`config.mk`:
```
export PLATFORM = asap7
export DESIGN_NAME = imem_boot_loader
export DESIGN_NICKNAME = d
export VERILOG_FILES = /design/src/rtl/imem_boot_loader.sv
export SDC_FILE = /design/constraint.sdc
export NUM_CORES = 1
export LEC_CHECK = 0
export BUFFER_PORTS_ARGS = -buffer_cell BUFx2_ASAP7_75t_R
export CELL_PAD_IN_SITES_DETAIL_PLACEMENT = 0
export CELL_PAD_IN_SITES_GLOBAL_PLACEMENT = 2
export CORE_MARGIN = 1
export CORE_UTILIZATION = 43
export CORNER = TC
export DETAILED_ROUTE_END_ITERATION = 8
export PLACE_DENSITY_LB_ADDON = 0.1
export SLEW_MARGIN = 40
export SYNTH_ARGS = -nofsm -noshare
export SYNTH_HDL_FRONTEND = slang
export SYNTH_SLANG_ARGS = --single-unit
```
`constraint.sdc`:
```
# times in ps, capacitances in fF
create_clock -name clk -period 1130 [get_ports clk]
set_input_delay 56.5 -clock clk [delete_from_list [all_inputs] [get_ports clk]]
set_output_delay 56.5 -clock clk [all_outputs]
set_load 1 [all_outputs]
```
`src/rtl/imem_boot_loader.sv`:
```
// Boot loader: receives a framed byte stream (length, big-endian words, XOR checksum),
// writes the words into instruction memory, and releases the CPU reset once the frame verifies.
module imem_boot_loader #(
  parameter int unsigned ADDR_WIDTH = 10,
  parameter int unsigned BASE_ADDR  = 0
) (
  input  logic                  clk,
  input  logic                  rst_n,
  input  logic                  start,
  input  logic                  in_valid,
  input  logic [7:0]            in_data,
  output logic                  in_ready,
  output logic                  mem_we,
  output logic [ADDR_WIDTH-1:0] mem_addr,
  output logic [31:0]           mem_wdata,
  output logic                  cpu_rst_n,
  output logic                  busy,
  output logic                  done,
  output logic                  error,
  output logic [15:0]           words_loaded
);

  localparam logic [ADDR_WIDTH-1:0] BASE      = ADDR_WIDTH'(BASE_ADDR);
  localparam logic [16:0]           MAX_WORDS = 17'(2 ** (ADDR_WIDTH - 2));

  typedef enum logic [2:0] {
    S_IDLE, S_LEN_HI, S_LEN_LO, S_DATA, S_CSUM, S_DONE, S_ERROR
  } state_t;

  state_t      state;
  logic [15:0] len;
  logic [23:0] wbuf;
  logic [1:0]  bcnt;
  logic [7:0]  csum;
  logic        xfer;

  assign in_ready = (state == S_LEN_HI) || (state == S_LEN_LO) ||
                    (state == S_DATA)   || (state == S_CSUM);
  assign busy     = in_ready;
  assign done     = (state == S_DONE);
  assign error    = (state == S_ERROR);
  assign xfer     = in_valid && in_ready;

  always_ff @(posedge clk or negedge rst_n) begin
    if (!rst_n) begin
      state        <= S_IDLE;
      len          <= '0;
      wbuf         <= '0;
      bcnt         <= '0;
      csum         <= '0;
      mem_we       <= 1'b0;
      mem_addr     <= '0;
      mem_wdata    <= '0;
      cpu_rst_n    <= 1'b0;
      words_loaded <= '0;
    end else begin
      mem_we <= 1'b0;
      case (state)
        S_IDLE, S_DONE, S_ERROR: begin
          if (start) begin
            state        <= S_LEN_HI;
            words_loaded <= '0;
            csum         <= '0;
            bcnt         <= '0;
            cpu_rst_n    <= 1'b0;
          end
        end
        S_LEN_HI: begin
          if (xfer) begin
            len[15:8] <= in_data;
            state     <= S_LEN_LO;
          end
        end
        S_LEN_LO: begin
          if (xfer) begin
            len[7:0] <= in_data;
            if ({1'b0, len[15:8], in_data} > MAX_WORDS)
              state <= S_ERROR;
            else if ({len[15:8], in_data} == 16'd0)
              state <= S_CSUM;
            else
              state <= S_DATA;
          end
        end
        S_DATA: begin
          if (xfer) begin
            wbuf <= {wbuf[15:0], in_data};
            csum <= csum ^ in_data;
            bcnt <= bcnt + 2'd1;
            if (bcnt == 2'd3) begin
              // Word is emitted from the shift buffer plus the byte arriving now.
              mem_we       <= 1'b1;
              mem_wdata    <= {wbuf, in_data};
              mem_addr     <= BASE + {words_loaded[ADDR_WIDTH-3:0], 2'b00};
              words_loaded <= words_loaded + 16'd1;
              if ((words_loaded + 16'd1) == len)
                state <= S_CSUM;
            end
          end
        end
        S_CSUM: begin
          if (xfer) begin
            if (in_data == csum) begin
              state     <= S_DONE;
              cpu_rst_n <= 1'b1;
            end else begin
              state <= S_ERROR;
            end
          end
        end
        default: state <= S_IDLE;
      endcase
    end
  end

endmodule

```
-- After elaboration in Yosys (flattened, before gate mapping)
Index checks and enable logic that the tools add are counted.
W data, S select, Z words.
- order comparisons: 1
- equality and inequality tests: 17
- reductions and logical operators: 17
- $add $sub $neg: 2
- bitwise operators: 1
- muxes and demuxes: 28
- operator list (operator ; number):
    $mux W16 ; 3
    $pmux W16 S2 ; 1
    $mux W3 ; 9
    $add A16 B1 Y16 const B ; 1
    $eq A16 B16 Y1 ; 1
    $gt A16 B9 Y1 const B ; 1
    $logic_not A16 Y1 ; 1
    $mux W8 ; 2
    $pmux W8 S2 ; 1
    $pmux W3 S5 ; 1
    $ne A2 B2 Y1 const B ; 5
    $eq A3 B3 Y1 const B ; 3
    $eq A8 B8 Y1 ; 1
    $reduce_and A4 Y1 ; 2
    $xor A8 B8 Y8 ; 1
    $reduce_and A7 Y1 ; 1
    $eq A3 B2 Y1 const B ; 2
    $mux W1 ; 6
    $mux W2 ; 3
    $ne A2 B1 Y1 const B ; 3
    $reduce_and A2 Y1 ; 3
    $reduce_and A3 Y1 ; 2
    $pmux W2 S2 ; 1
    $reduce_bool A2 Y1 ; 2
    8 further kinds ; 10
- input port bits: 12
- output and inout bits: 64
- logic and storage cells: 77
- flip-flop bits (word level): 111

-- Longest topological paths before layout
Gate-level depths: netlist of run 1.
- depth in word-level cells: 7
- gate-level depth with buffers: 9
- mapped depth without buffers: 7

-- Worst setup path before layout of run 1
Ideal clock, no wire load.
- path kind: reg-to-reg
- start point: register words_loaded[7]
- end point: register state[0]
- stages on the path, launching flop included: 9
- path slack: 758.8 ps
- path buffers: 1
- library setup time: 8.5 ps
- arrival time: 362.7 ps
- period minus slack after synthesis: 371.2 ps
- data required time: 1121.5 ps
- cells stage by stage: DFFASRHQNx1 -> OR4x2 -> OR4x1 -> BUFx6f -> OR4x1 -> OA211x2 -> OR4x1 -> OA31x2 -> OA211x2
- cells in the longest elaborated chain, start to end: 4
- ends and longest elaborated chain (what ; line ; RTL):
    from (decl) ; 20 ; output logic [15:0] words_loaded
    from (signal assigned) ; 95 ; words_loaded <= words_loaded + 16'd1;
    $add A16 B1 Y16 ; 96 ; if ((words_loaded + 16'd1) == len)
    $eq A16 B16 Y1 ; 96 ;
    $ne A2 B1 Y1 (no source line) ; -- ;
    $reduce_and A7 Y1 (no source line) ; -- ;
    to (signal assigned) ; 97 ; state <= S_CSUM;
    to (signal assigned) ; 104 ; state <= S_DONE;
    to (signal assigned) ; 107 ; state <= S_ERROR;
    to (decl) ; 30 ; state_t state;
Every way passes these cells.
A chain may end at the register's enable or synchronous reset.

-- Final worst setup path of run 1
- start point: register state[2]
- end point: register mem_wdata[31]
- cells in the longest elaborated chain, start to end: 6
- elaborated cells on any way between the ends: 9
- classes of those cells: eq/ne: 4; reduce/logical: 5
- ends and longest elaborated chain (what ; line ; RTL):
    from (signal assigned) ; 46 ; state <= S_IDLE;
    from (signal assigned) ; 61 ; state <= S_LEN_HI;
    from (signal assigned) ; 71 ; state <= S_LEN_LO;
    $eq A3 B1 Y1 or $eq A3 B2 Y1 (tied branches) ; 37 ; assign in_ready = (state == S_LEN_HI) || (state == S_LEN_LO) ||
    $logic_or A1 B1 Y1 (2 in a row) ; 37 ;
    $logic_or A1 B1 Y1 ; 38 ; (state == S_DATA) || (state == S_CSUM);
    $logic_and A1 B1 Y1 ; 42 ; assign xfer = in_valid && in_ready;
    $reduce_and A3 Y1 (no source line) * ; -- ;
    to (signal assigned) ; 93 ; mem_wdata <= {wbuf, in_data};
    to (decl) ; 15 ; output logic [31:0] mem_wdata,
Mark *: on every way between the ends. The rest lies on a longest branch, timed or not.

==> results of run 1 <==
-- path summary, 6_finish.rpt --
kind | startpoint | to | slack, ps | depth (start not counted)
min in group clk | in_data[5] | len[13] | 18 | 2
max in group asynchronous | rst_n | mem_wdata[9] | 961 | 4
max | state[2] | mem_wdata[31] | 586 | 7
min reg2reg | mem_addr[7] | mem_addr[7] | 56 | 1
min | rst_n | mem_wdata[27] | 5 | 1
max reg2reg | state[2] | mem_wdata[31] | 586 | 7
-- flip-flops by register name, summed over array words and instances (netlist names) --
register	cells
words_loaded	16
mem_we	1
bcnt	2
wbuf	24
state	3
cpu_rst_n	1
csum	8
mem_wdata	32
len	16
mem_addr	8
-- logic make-up (layout without fill, tap and decap cells) --
family,after synthesis,after routing,synth area share (%)
AOI/OAI and AO/OA,155,155,19.23
buffers and inverters,119,177,7.670
and+or+nand+nor,167,167,17.79
other,2,113,0.1030
xor gates and xnor gates,30,30,5.679
DFF,111,111,49.52
-- worst max-delay path: stages (launching register included) --
cell and delay, ps:
DFFASRHQNx1 105, INVx1 57, OR4x1 48, BUFx3 46, OR3x1 70, INVx3 78, BUFx3 70, OA21x2 37
-- cell usage after synthesis, types with 9 or more instances --
library cell  number  share of area, %
AO32x1             9               1.2
BUFx2             35               3.0
NOR2x1            28               2.9
XNOR2x2           12               2.3
OAI21x1           19               2.6
AO21x1            49               5.0
AND2x2            28               2.9
INVx1             80               4.1
XOR2x2            17               3.2
OR4x1             14               1.7
NAND2x1           41               4.2
AND3x1            18               1.9
AOI21x1           28               3.8
OR2x2             11               1.1
OA21x2            37               4.4
OR3x1             15               1.5
DFFASRHQNx1      111                50
-- cell type report --
class	count	area [µm²]
inverters	80	3.528
tie cells	113	4.943
well taps	102	2.974
clock inverters	5	1.225
multi-input cells	352	36.29
fillers	1044	93.78
flip-flops and latches	111	42.08
clock buffers	10	1.123
repair buffers	82	6.648
-- metal layers --
| layer | part of all wire (%) | wire, µm |
|---|---|---|
| M7 | 0 | 0 |
| M6 | 0 | 0 |
| M5 | 2.8 | 48 |
| M4 | 7.1 | 120 |
| M3 | 49 | 824 |
| M2 | 41 | 701 |
-- stage by stage --
stage	total power, mW	instances	utilization (%)	hold slack, ps
floorplan	0.3790	695	-	35.34
global placement	0.4224	835	49.58	58.22
detailed placement	0.4256	840	50.09	58.85
CTS	0.4873	855	51.31	4.151
global route	0.5037	855	51.31	3.867
finish	0.4845	855	51.31	5.410
-- power by group --
part | internal, mW | switching, mW | total, mW
registers | 0.172 | 0.0438 | 0.216
clock network | 0.0217 | 0.0418 | 0.0635
logic | 0.111 | 0.0936 | 0.205
total | 0.305 | 0.179 | 0.484
==> impl_metrics.py, run 1 <==
metrics = {
    "power_and_ir_drop": {
        "leakagePower_nw": 65.08,
        "ir_worst_vdd_mv": 1.173,
        "p_per_area_mw_per_mm2": 4903,
    },
    "sta": {
        "max_freq_mhz": 1838,
        "finClkSkew_ps": 5.408,
        "slew_headroom_pct": 54.48,
        "setup_ws_ps": 586.1,
        "tightest_slew_ps": 145.7,
        "final-hold-violation-count": 0,
        "grt_setup_unrepaired": "no",
        "period_share_pct": 48.14,
        "setup_tns_ps": 0,
        "setup_viol": 0,
        "slew_viol_final": 0,
        "layout_min_cycle_time_ps": 543.9,
    },
    "cells_and_area": {
        "layout-drive-gt1-share_pct": 28.42,
        "finish.instance_area_um2": 98.81,
        "final_cell_mix": "DFFASRHQNx1 (111), TIEHIx1 (111), INVx1 (79)",
        "antennaDiodeCount": 0,
        "area_growth_pct": 16.28,
        "nNetsFinal": 761,
    },
    "outcome": {
        "run_status": "completed",
    },
    "clock_network": {
        "cts_tree": "built",
        "hold_buffers": 0,
        "clkLatencyLatePin_ps": 68,
        "cts_setup_buffers": 0,
        "cts_max_level": 3,
        "numCtsBuffers": 9,
        "path_clk_slew_ps": 33,
        "cts_buffer_depth": 2,
        "clock_sinks": 111,
        "root_buffer": "BUFx4",
        "cts_resized": 0,
    },
    "worst_setup_path": {
        "cp_max_fo": 47,
        "arrival_ps": 597,
        "cp.required_ps": 1183,
        "worst_setup_path_start_kind": "flip-flop",
        "critPathKind": "flip-flop to flip-flop",
        "end_kind": "flip-flop",
    },
    "place": {
        "place_congestion": 0.5400,
        "place_ws_ps": 590.4,
        "portBuffers": 73,
        "placed_area_um2": 96.46,
        "hpwlAfterDp_mm": 1.247,
    },
    "logic_synthesis": {
        "ys_types": 32,
        "async_flop_share_pct": 100.0,
        "ys_seq_elements": 111,
        "synthCells": 584,
        "synthFlopType": "DFFASRHQNx1",
        "seq_area_frac_synth_pct": 49.52,
        "syn-mean-instance-area_um2": 0.1455,
        "ys_warn_count": 1,
        "synth_area_um2": 84.97,
    },
    "drt": {
        "vias_per_cell": 6.616,
        "routed_wl_mm": 1.694,
        "drt_iter0_drc": 140,
        "wl_per_cell_um": 1.981,
        "drt_first_pass_iters": 3,
        "num_vias": 5657,
        "ant_nets": 0,
        "drc": 0,
    },
    "floorplan": {
        "die_area_um2": 257.8,
        "die_h_um": 16.06,
        "io-pin-count": 76,
        "row_count": 51,
        "start_util_pct": 44.12,
        "coreArea_um2": 192.6,
        "dieWidth_um": 16.06,
    },
    "global_routing": {
        "m4_usage_pct": 1.717,
        "grt_pass1_vias": 5276,
        "grt-busiest-layer": "M2",
        "grt_max_degree": 48,
        "grtUsagem2_pct": 19.91,
        "use_m3_pct": 16.09,
        "grt.overflow.total": 0,
        "grt_usage_pct": 8.156,
        "grt_first_pass_wirelength_mm": 2.714,
    },
    "worst_hold_path": {
        "hold_class": "input pin to async pin",
    },
    "run": {
        "cap_violations": 0,
    },
}
Note: power is estimated with default switching activity, not from simulation.
==> inputs of run 2 (changes only) <==
--- a/config.mk
+++ b/config.mk
@@ -9,7 +9,7 @@
 export CELL_PAD_IN_SITES_DETAIL_PLACEMENT = 0
 export CELL_PAD_IN_SITES_GLOBAL_PLACEMENT = 2
 export CORE_MARGIN = 1
-export CORE_UTILIZATION = 43
+export CORE_UTILIZATION = 36
 export CORNER = TC
 export DETAILED_ROUTE_END_ITERATION = 8
 export PLACE_DENSITY_LB_ADDON = 0.1
==> constraint.sdc (replaced) <==
# times in ps, capacitances in fF
create_clock -name clk -period 460 [get_ports clk]
set_input_delay 23 -clock clk [delete_from_list [all_inputs] [get_ports clk]]
set_output_delay 23 -clock clk [all_outputs]
set_load 1 [all_outputs]
==> run 2 against run 1 <==
Net effect:
- non-clock buffer count is 15 higher
- power is 150% higher
- sequential power is 140% higher
- hold slack worse by 1.4 ps
- critical path depth is 1 higher
- setup slack worse by 540 ps
- die area is 17% higher
- fmax is 31% higher
- final area is 1.0% higher
- first-iteration DRC count is 21% higher
- final cell count is 3.0% higher
- critical endpoint is now state[0]
==> impl_metrics.py, run 2 (same netlist as run 1, synthesis figures left out) <==
metrics = {
    "outcome": {
        "run_status": "completed",
    },
    "cells_and_area": {
        "biggestRegsByFlops": "mem_wdata (32), wbuf (24)",
        "fill_cells": 1216,
        "area_growth_pct": 17.48,
        "layout-drive-gt1-share_pct": 29.91,
        "final_cells": 881,
        "multiInputGateArea_um2": 36.29,
        "antennaDiodeCount": 0,
        "largest_register_ffs": 32,
        "nNetsFinal": 776,
        "regArea_um2": 42.08,
        "final_cell_mix": "DFFASRHQNx1 (111), TIEHIx1 (111), BUFx2 (87)",
        "top_register": "mem_wdata",
    },
    "worst_setup_path": {
        "cp_max_fo": 14,
        "worstSetupStartpoint": "words_loaded[1]",
        "end_kind": "flip-flop",
        "arrival_ps": 479,
        "reg2reg_to": "state[0]",
        "reg2reg_slack_ps": 45,
        "reg2regPathDepth": 8,
        "max_stage_delay_ps": 88,
        "r2r_start": "words_loaded[1]",
        "worst_setup_path_start_kind": "flip-flop",
        "crit_chain": "OR4x1, OR4x1, BUFx3, OA21x2, XNOR2x2, OR4x1, OA31x2, OA211x2",
        "crit_path_frequent_cell": "OR4x1",
        "critPathKind": "flip-flop to flip-flop",
        "cp_slowest_cell": "OR4x1",
        "cp.required_ps": 524,
        "endpoint": "state[0]",
    },
    "floorplan": {
        "dieWidth_um": 17.36,
        "die_area_um2": 301.5,
        "io-pin-count": 76,
        "die_h_um": 17.36,
        "coreArea_um2": 231.9,
        "row_count": 56,
        "start_util_pct": 36.64,
    },
    "sta": {
        "max_freq_mhz": 2410,
        "slew_viol_final": 0,
        "tightest_slew_ps": 150.8,
        "final-hold-violation-count": 0,
        "layout_min_cycle_time_ps": 415.0,
        "period_share_pct": 90.21,
        "setup_tns_ps": 0,
        "finClkSkew_ps": 6.271,
        "setup_viol": 0,
        "grt_setup_unrepaired": "no",
        "slew_headroom_pct": 52.88,
    },
    "global_routing": {
        "grt_max_degree": 59,
        "grt.overflow.total": 0,
        "grt_pass1_vias": 5396,
        "grt_first_pass_wirelength_mm": 2.907,
        "grt_usage_pct": 7.611,
    },
    "place": {
        "hpwlAfterDp_mm": 1.291,
        "place_inst": 851,
        "place_congestion": 0.5594,
        "portBuffers": 73,
    },
    "drt": {
        "num_vias": 5804,
        "vias_per_cell": 6.588,
        "drc": 0,
        "ant_nets": 0,
        "drt_first_pass_iters": 3,
        "routed_wl_mm": 1.859,
        "wl_per_cell_um": 2.110,
        "drt_iter0_drc": 169,
    },
    "clock_network": {
        "path_clk_slew_ps": 35,
        "cts_setup_buffers": 0,
        "cts_tree": "built",
        "cts_buffer_depth": 2,
        "clock_sinks": 111,
        "cts_resized": 0,
        "numCtsBuffers": 9,
        "cts_max_level": 3,
        "root_buffer": "BUFx4",
        "clkLatencyLatePin_ps": 70,
        "hold_buffers": 13,
    },
    "run": {
        "cap_violations": 0,
    },
    "power_and_ir_drop": {
        "p_per_area_mw_per_mm2": 12000,
        "ir_worst_vdd_mv": 2.711,
        "leakagePower_nw": 65.65,
    },
    "worst_hold_path": {
        "hold_class": "input pin to flip-flop",
    },
}
run 2: layout make-up:
cell class	instances	share of cell area (%)
clock buffer	11	1.198
clock inverter	5	1.198
inverter	80	3.520
multi-input combinational	352	36.35
sequential	111	42.15
tap	112	3.272
tie	113	4.951
timing repair buffer	97	7.361
run 2: worst min-delay path by stage:
stage	cells past startpoint	to	start	slack (ps)
after floorplan	0	bcnt[0]	rst_n	2
after global placement	1	mem_addr[9]	rst_n	57
after detailed placement	1	mem_addr[9]	rst_n	59
after CTS	3	len[6]	in_data[6]	0.7
after global routing	3	len[6]	in_data[6]	0.4
final	3	wbuf[7]	in_data[7]	4
run 2: metrics by stage:
| stage | hold slack [ps] | total power [mW] | utilization, % | cell area (µm²) | setup WS, ps |
|---|---|---|---|---|---|
| 3_5_place_dp | 58.89 | 1.050 | 41.58 | 96.42 | 53.28 |
| 6_report | 3.985 | 1.198 | 43.05 | 99.83 | 45.02 |
| 3_3_place_gp | 56.87 | 1.045 | 41.58 | 96.42 | 56.07 |
| 4_1_cts | 0.7450 | 1.209 | 43.02 | 99.76 | 47.45 |
| 5_1_grt | 0.3993 | 1.248 | 43.05 | 99.83 | 32.70 |
| 2_1_floorplan | 1.837 | 0.9310 | - | 89.83 | 88.81 |
run 2: power by group:
| part | internal [mW] | switching, mW |
|---|---|---|
| Combinational | 0.275 | 0.234 |
| Clock | 0.0549 | 0.105 |
| Sequential | 0.423 | 0.105 |
| Total | 0.753 | 0.445 |
run 2: layer usage:
layer | track usage, % | part of all wire [%] | wire [µm] | up-vias
M2 | 19.31 | 44 | 813 | 3317
M5 | 1.839 | 2.5 | 47 | 0
M7 | 0 | 0 | 0 | -
M1 | - | - | - | 2155
M4 | 2.115 | 6.8 | 127 | 63
M6 | 0 | 0 | 0 | 0
M3 | 14.23 | 47 | 870 | 269
run 2: critical path, delay by kind of cell (launching register included):
| kind | cells | cell delay, ps |
|---|---|---|
| simple gates | 3 | 186 |
| compound gates | 3 | 79 |
| xor+xnor | 1 | 26 |
| flops | 1 | 85 |
| buf+inv | 1 | 31 |
==> inputs of run 3 (changes only) <==
--- a/config.mk
+++ b/config.mk
@@ -9,7 +9,7 @@
 export CELL_PAD_IN_SITES_DETAIL_PLACEMENT = 0
 export CELL_PAD_IN_SITES_GLOBAL_PLACEMENT = 2
 export CORE_MARGIN = 1
-export CORE_UTILIZATION = 36
+export CORE_UTILIZATION = 35
 export CORNER = TC
 export DETAILED_ROUTE_END_ITERATION = 8
 export PLACE_DENSITY_LB_ADDON = 0.1
==> run 3 against run 2 <==
Net effect:
- clock-buffer cell count down 1
- clock skew down 0.95 ps
- largest cell class unchanged
- die area up 2.5%
- routed wire length down 0.48%
- first-iteration DRC count down 14%
- critical path depth unchanged
- via count up 0.95%
==> impl_metrics.py, run 3 (same netlist as run 1, synthesis figures left out) <==
metrics = {
    "outcome": {
        "run_status": "completed",
    },
    "global_routing": {
        "grt_first_pass_wirelength_mm": 2.868,
        "grtUsagem2_pct": 19.01,
        "m4_usage_pct": 1.475,
        "grt.overflow.total": 0,
        "grt_usage_pct": 7.357,
        "grt_max_degree": 69,
        "grt_pass1_vias": 5291,
        "use_m3_pct": 13.87,
        "grt-busiest-layer": "M2",
    },
    "clock_network": {
        "cts_max_level": 3,
        "cts_setup_buffers": 0,
        "numCtsBuffers": 9,
        "cts_buffer_depth": 2,
        "clkLatencyLatePin_ps": 70,
        "path_clk_slew_ps": 35,
        "cts_tree": "built",
        "cts_resized": 0,
        "root_buffer": "BUFx4",
        "clock_sinks": 111,
    },
    "sta": {
        "setup_viol": 0,
        "hold_ws_ps": 3.362,
        "layout_min_cycle_time_ps": 422.5,
        "final-hold-violation-count": 0,
        "slew_headroom_pct": 48.65,
        "grt_setup_unrepaired": "no",
        "slew_viol_final": 0,
        "tightest_slew_ps": 164.3,
        "period_share_pct": 91.85,
        "setup_tns_ps": 0,
        "max_freq_mhz": 2367,
        "finClkSkew_ps": 5.316,
    },
    "place": {
        "place_congestion": 0.5398,
        "portBuffers": 73,
        "placed_area_um2": 96.75,
        "hpwlAfterDp_mm": 1.287,
        "place_inst": 856,
    },
    "drt": {
        "ant_nets": 0,
        "num_vias": 5859,
        "wl_per_cell_um": 2.069,
        "vias_per_cell": 6.554,
        "drc": 0,
        "drt_iter0_drc": 146,
        "drt_first_pass_iters": 4,
        "routed_wl_mm": 1.850,
    },
    "floorplan": {
        "start_util_pct": 35.50,
        "row_count": 57,
        "die_area_um2": 309.1,
        "coreArea_um2": 239.3,
        "die_h_um": 17.58,
        "dieWidth_um": 17.58,
        "io-pin-count": 76,
    },
    "power_and_ir_drop": {
        "p_per_area_mw_per_mm2": 11880,
        "pwr-share-clk_pct": 13.2,
        "leakagePower_nw": 67.49,
        "ir_worst_vdd_mv": 3.096,
        "swShare_pct": 37.42,
        "p_sw_uw": 449.0,
        "p_seq_share_pct": 43.1,
        "combPwrFrac_pct": 43.7,
        "internal_power_uw": 750.7,
    },
    "worst_setup_path": {
        "cp.required_ps": 526,
        "arrival_ps": 488,
        "reg2reg_to": "state[1]",
        "reg2regPathDepth": 8,
        "critPathKind": "flip-flop to flip-flop",
        "reg2reg_slack_ps": 37,
        "cp_max_fo": 14,
        "r2r_start": "words_loaded[1]",
        "end_kind": "flip-flop",
        "worst_setup_path_start_kind": "flip-flop",
    },
    "worst_hold_path": {
        "min_to": "mem_wdata[4]",
        "min_path_cells": 3,
        "worstHoldStart": "in_data[4]",
        "hold_class": "input pin to flip-flop",
    },
    "run": {
        "cap_violations": 0,
    },
    "cells_and_area": {
        "nNetsFinal": 787,
        "top_register": "mem_wdata",
        "final_cell_mix": "DFFASRHQNx1 (111), TIEHIx1 (111), BUFx2 (93)",
        "antennaDiodeCount": 0,
        "biggestRegsByFlops": "mem_wdata (32), wbuf (24)",
        "layout-drive-gt1-share_pct": 30.90,
        "finish.instance_area_um2": 101.0,
        "fill_cells": 1245,
        "finish.utilization_pct": 42.18,
        "area_growth_pct": 18.81,
        "largest_register_ffs": 32,
        "final_cells": 894,
    },
}
[run 3: cell types whose count changed in the layout (fill, tap and decap cells not counted), sizes merged]
cell | previous run | this run
BUF | 108 | 118
INV | 82 | 84
CKINVDC | 3 | 2
[run 3: final cells by class]
| class | count | area (µm²) | share of cell area (%) |
|---|---|---|---|
| tap | 114 | 3.324 | 3.293 |
| clock buffer | 10 | 0.9914 | 0.9821 |
| sequential | 111 | 42.08 | 41.68 |
| timing repair buffer | 108 | 8.704 | 8.622 |
| inverter | 80 | 3.514 | 3.481 |
| multi-input combinational | 352 | 36.29 | 35.95 |
| tie | 113 | 4.943 | 4.896 |
| clock inverter | 6 | 1.108 | 1.098 |
[run 3: stage by stage]
step | power (mW) | worst slack [ps]
after global routing | 1.251 | 27.30
final | 1.200 | 37.48
after detailed placement | 1.051 | 46.96
after floorplan | 0.9310 | 88.81
after global placement | 1.048 | 52.75
after CTS | 1.206 | 40.95
[run 3: worst max path at each step]
stage	from	to	slack, ps
after CTS	words_loaded[1]	state[1]	41
after global placement	words_loaded[1]	state[1]	53
after floorplan	words_loaded[7]	state[0]	89
after global routing	words_loaded[1]	state[2]	27
after detailed placement	words_loaded[1]	state[2]	47
final	words_loaded[1]	state[1]	37
[run 3: timing repair]
item	CTS	global route
endpoints found under the hold margin	109	19
hold buffers	15	5
setup endpoints to repair	0	0
[run 3: power groups by stage]
stage	Combinational [mW]	Sequential, mW	Clock (mW)
6_report	0.524	0.517	0.158
5_1_grt	0.554	0.527	0.170
4_1_cts	0.526	0.520	0.161
3_5_place_dp	0.521	0.529	0
3_3_place_gp	0.519	0.529	0
2_1_floorplan	0.419	0.511	0
[run 3: layer usage]
metal | part of all wire (%) | wire, µm
M3 | 46 | 857
M7 | 0 | 0
M6 | 0 | 0
M2 | 46 | 857
M5 | 2.4 | 44
M4 | 4.9 | 90
[run 3: critical path: stages, from the launching register on]
cell and delay (ps):
DFFASRHQNx1 86, OR4x1 89, OR4x1 57, BUFx3 30, AND2x2 23, OA211x2 31, OR4x1 40, OA21x2 31
OR3x1 28
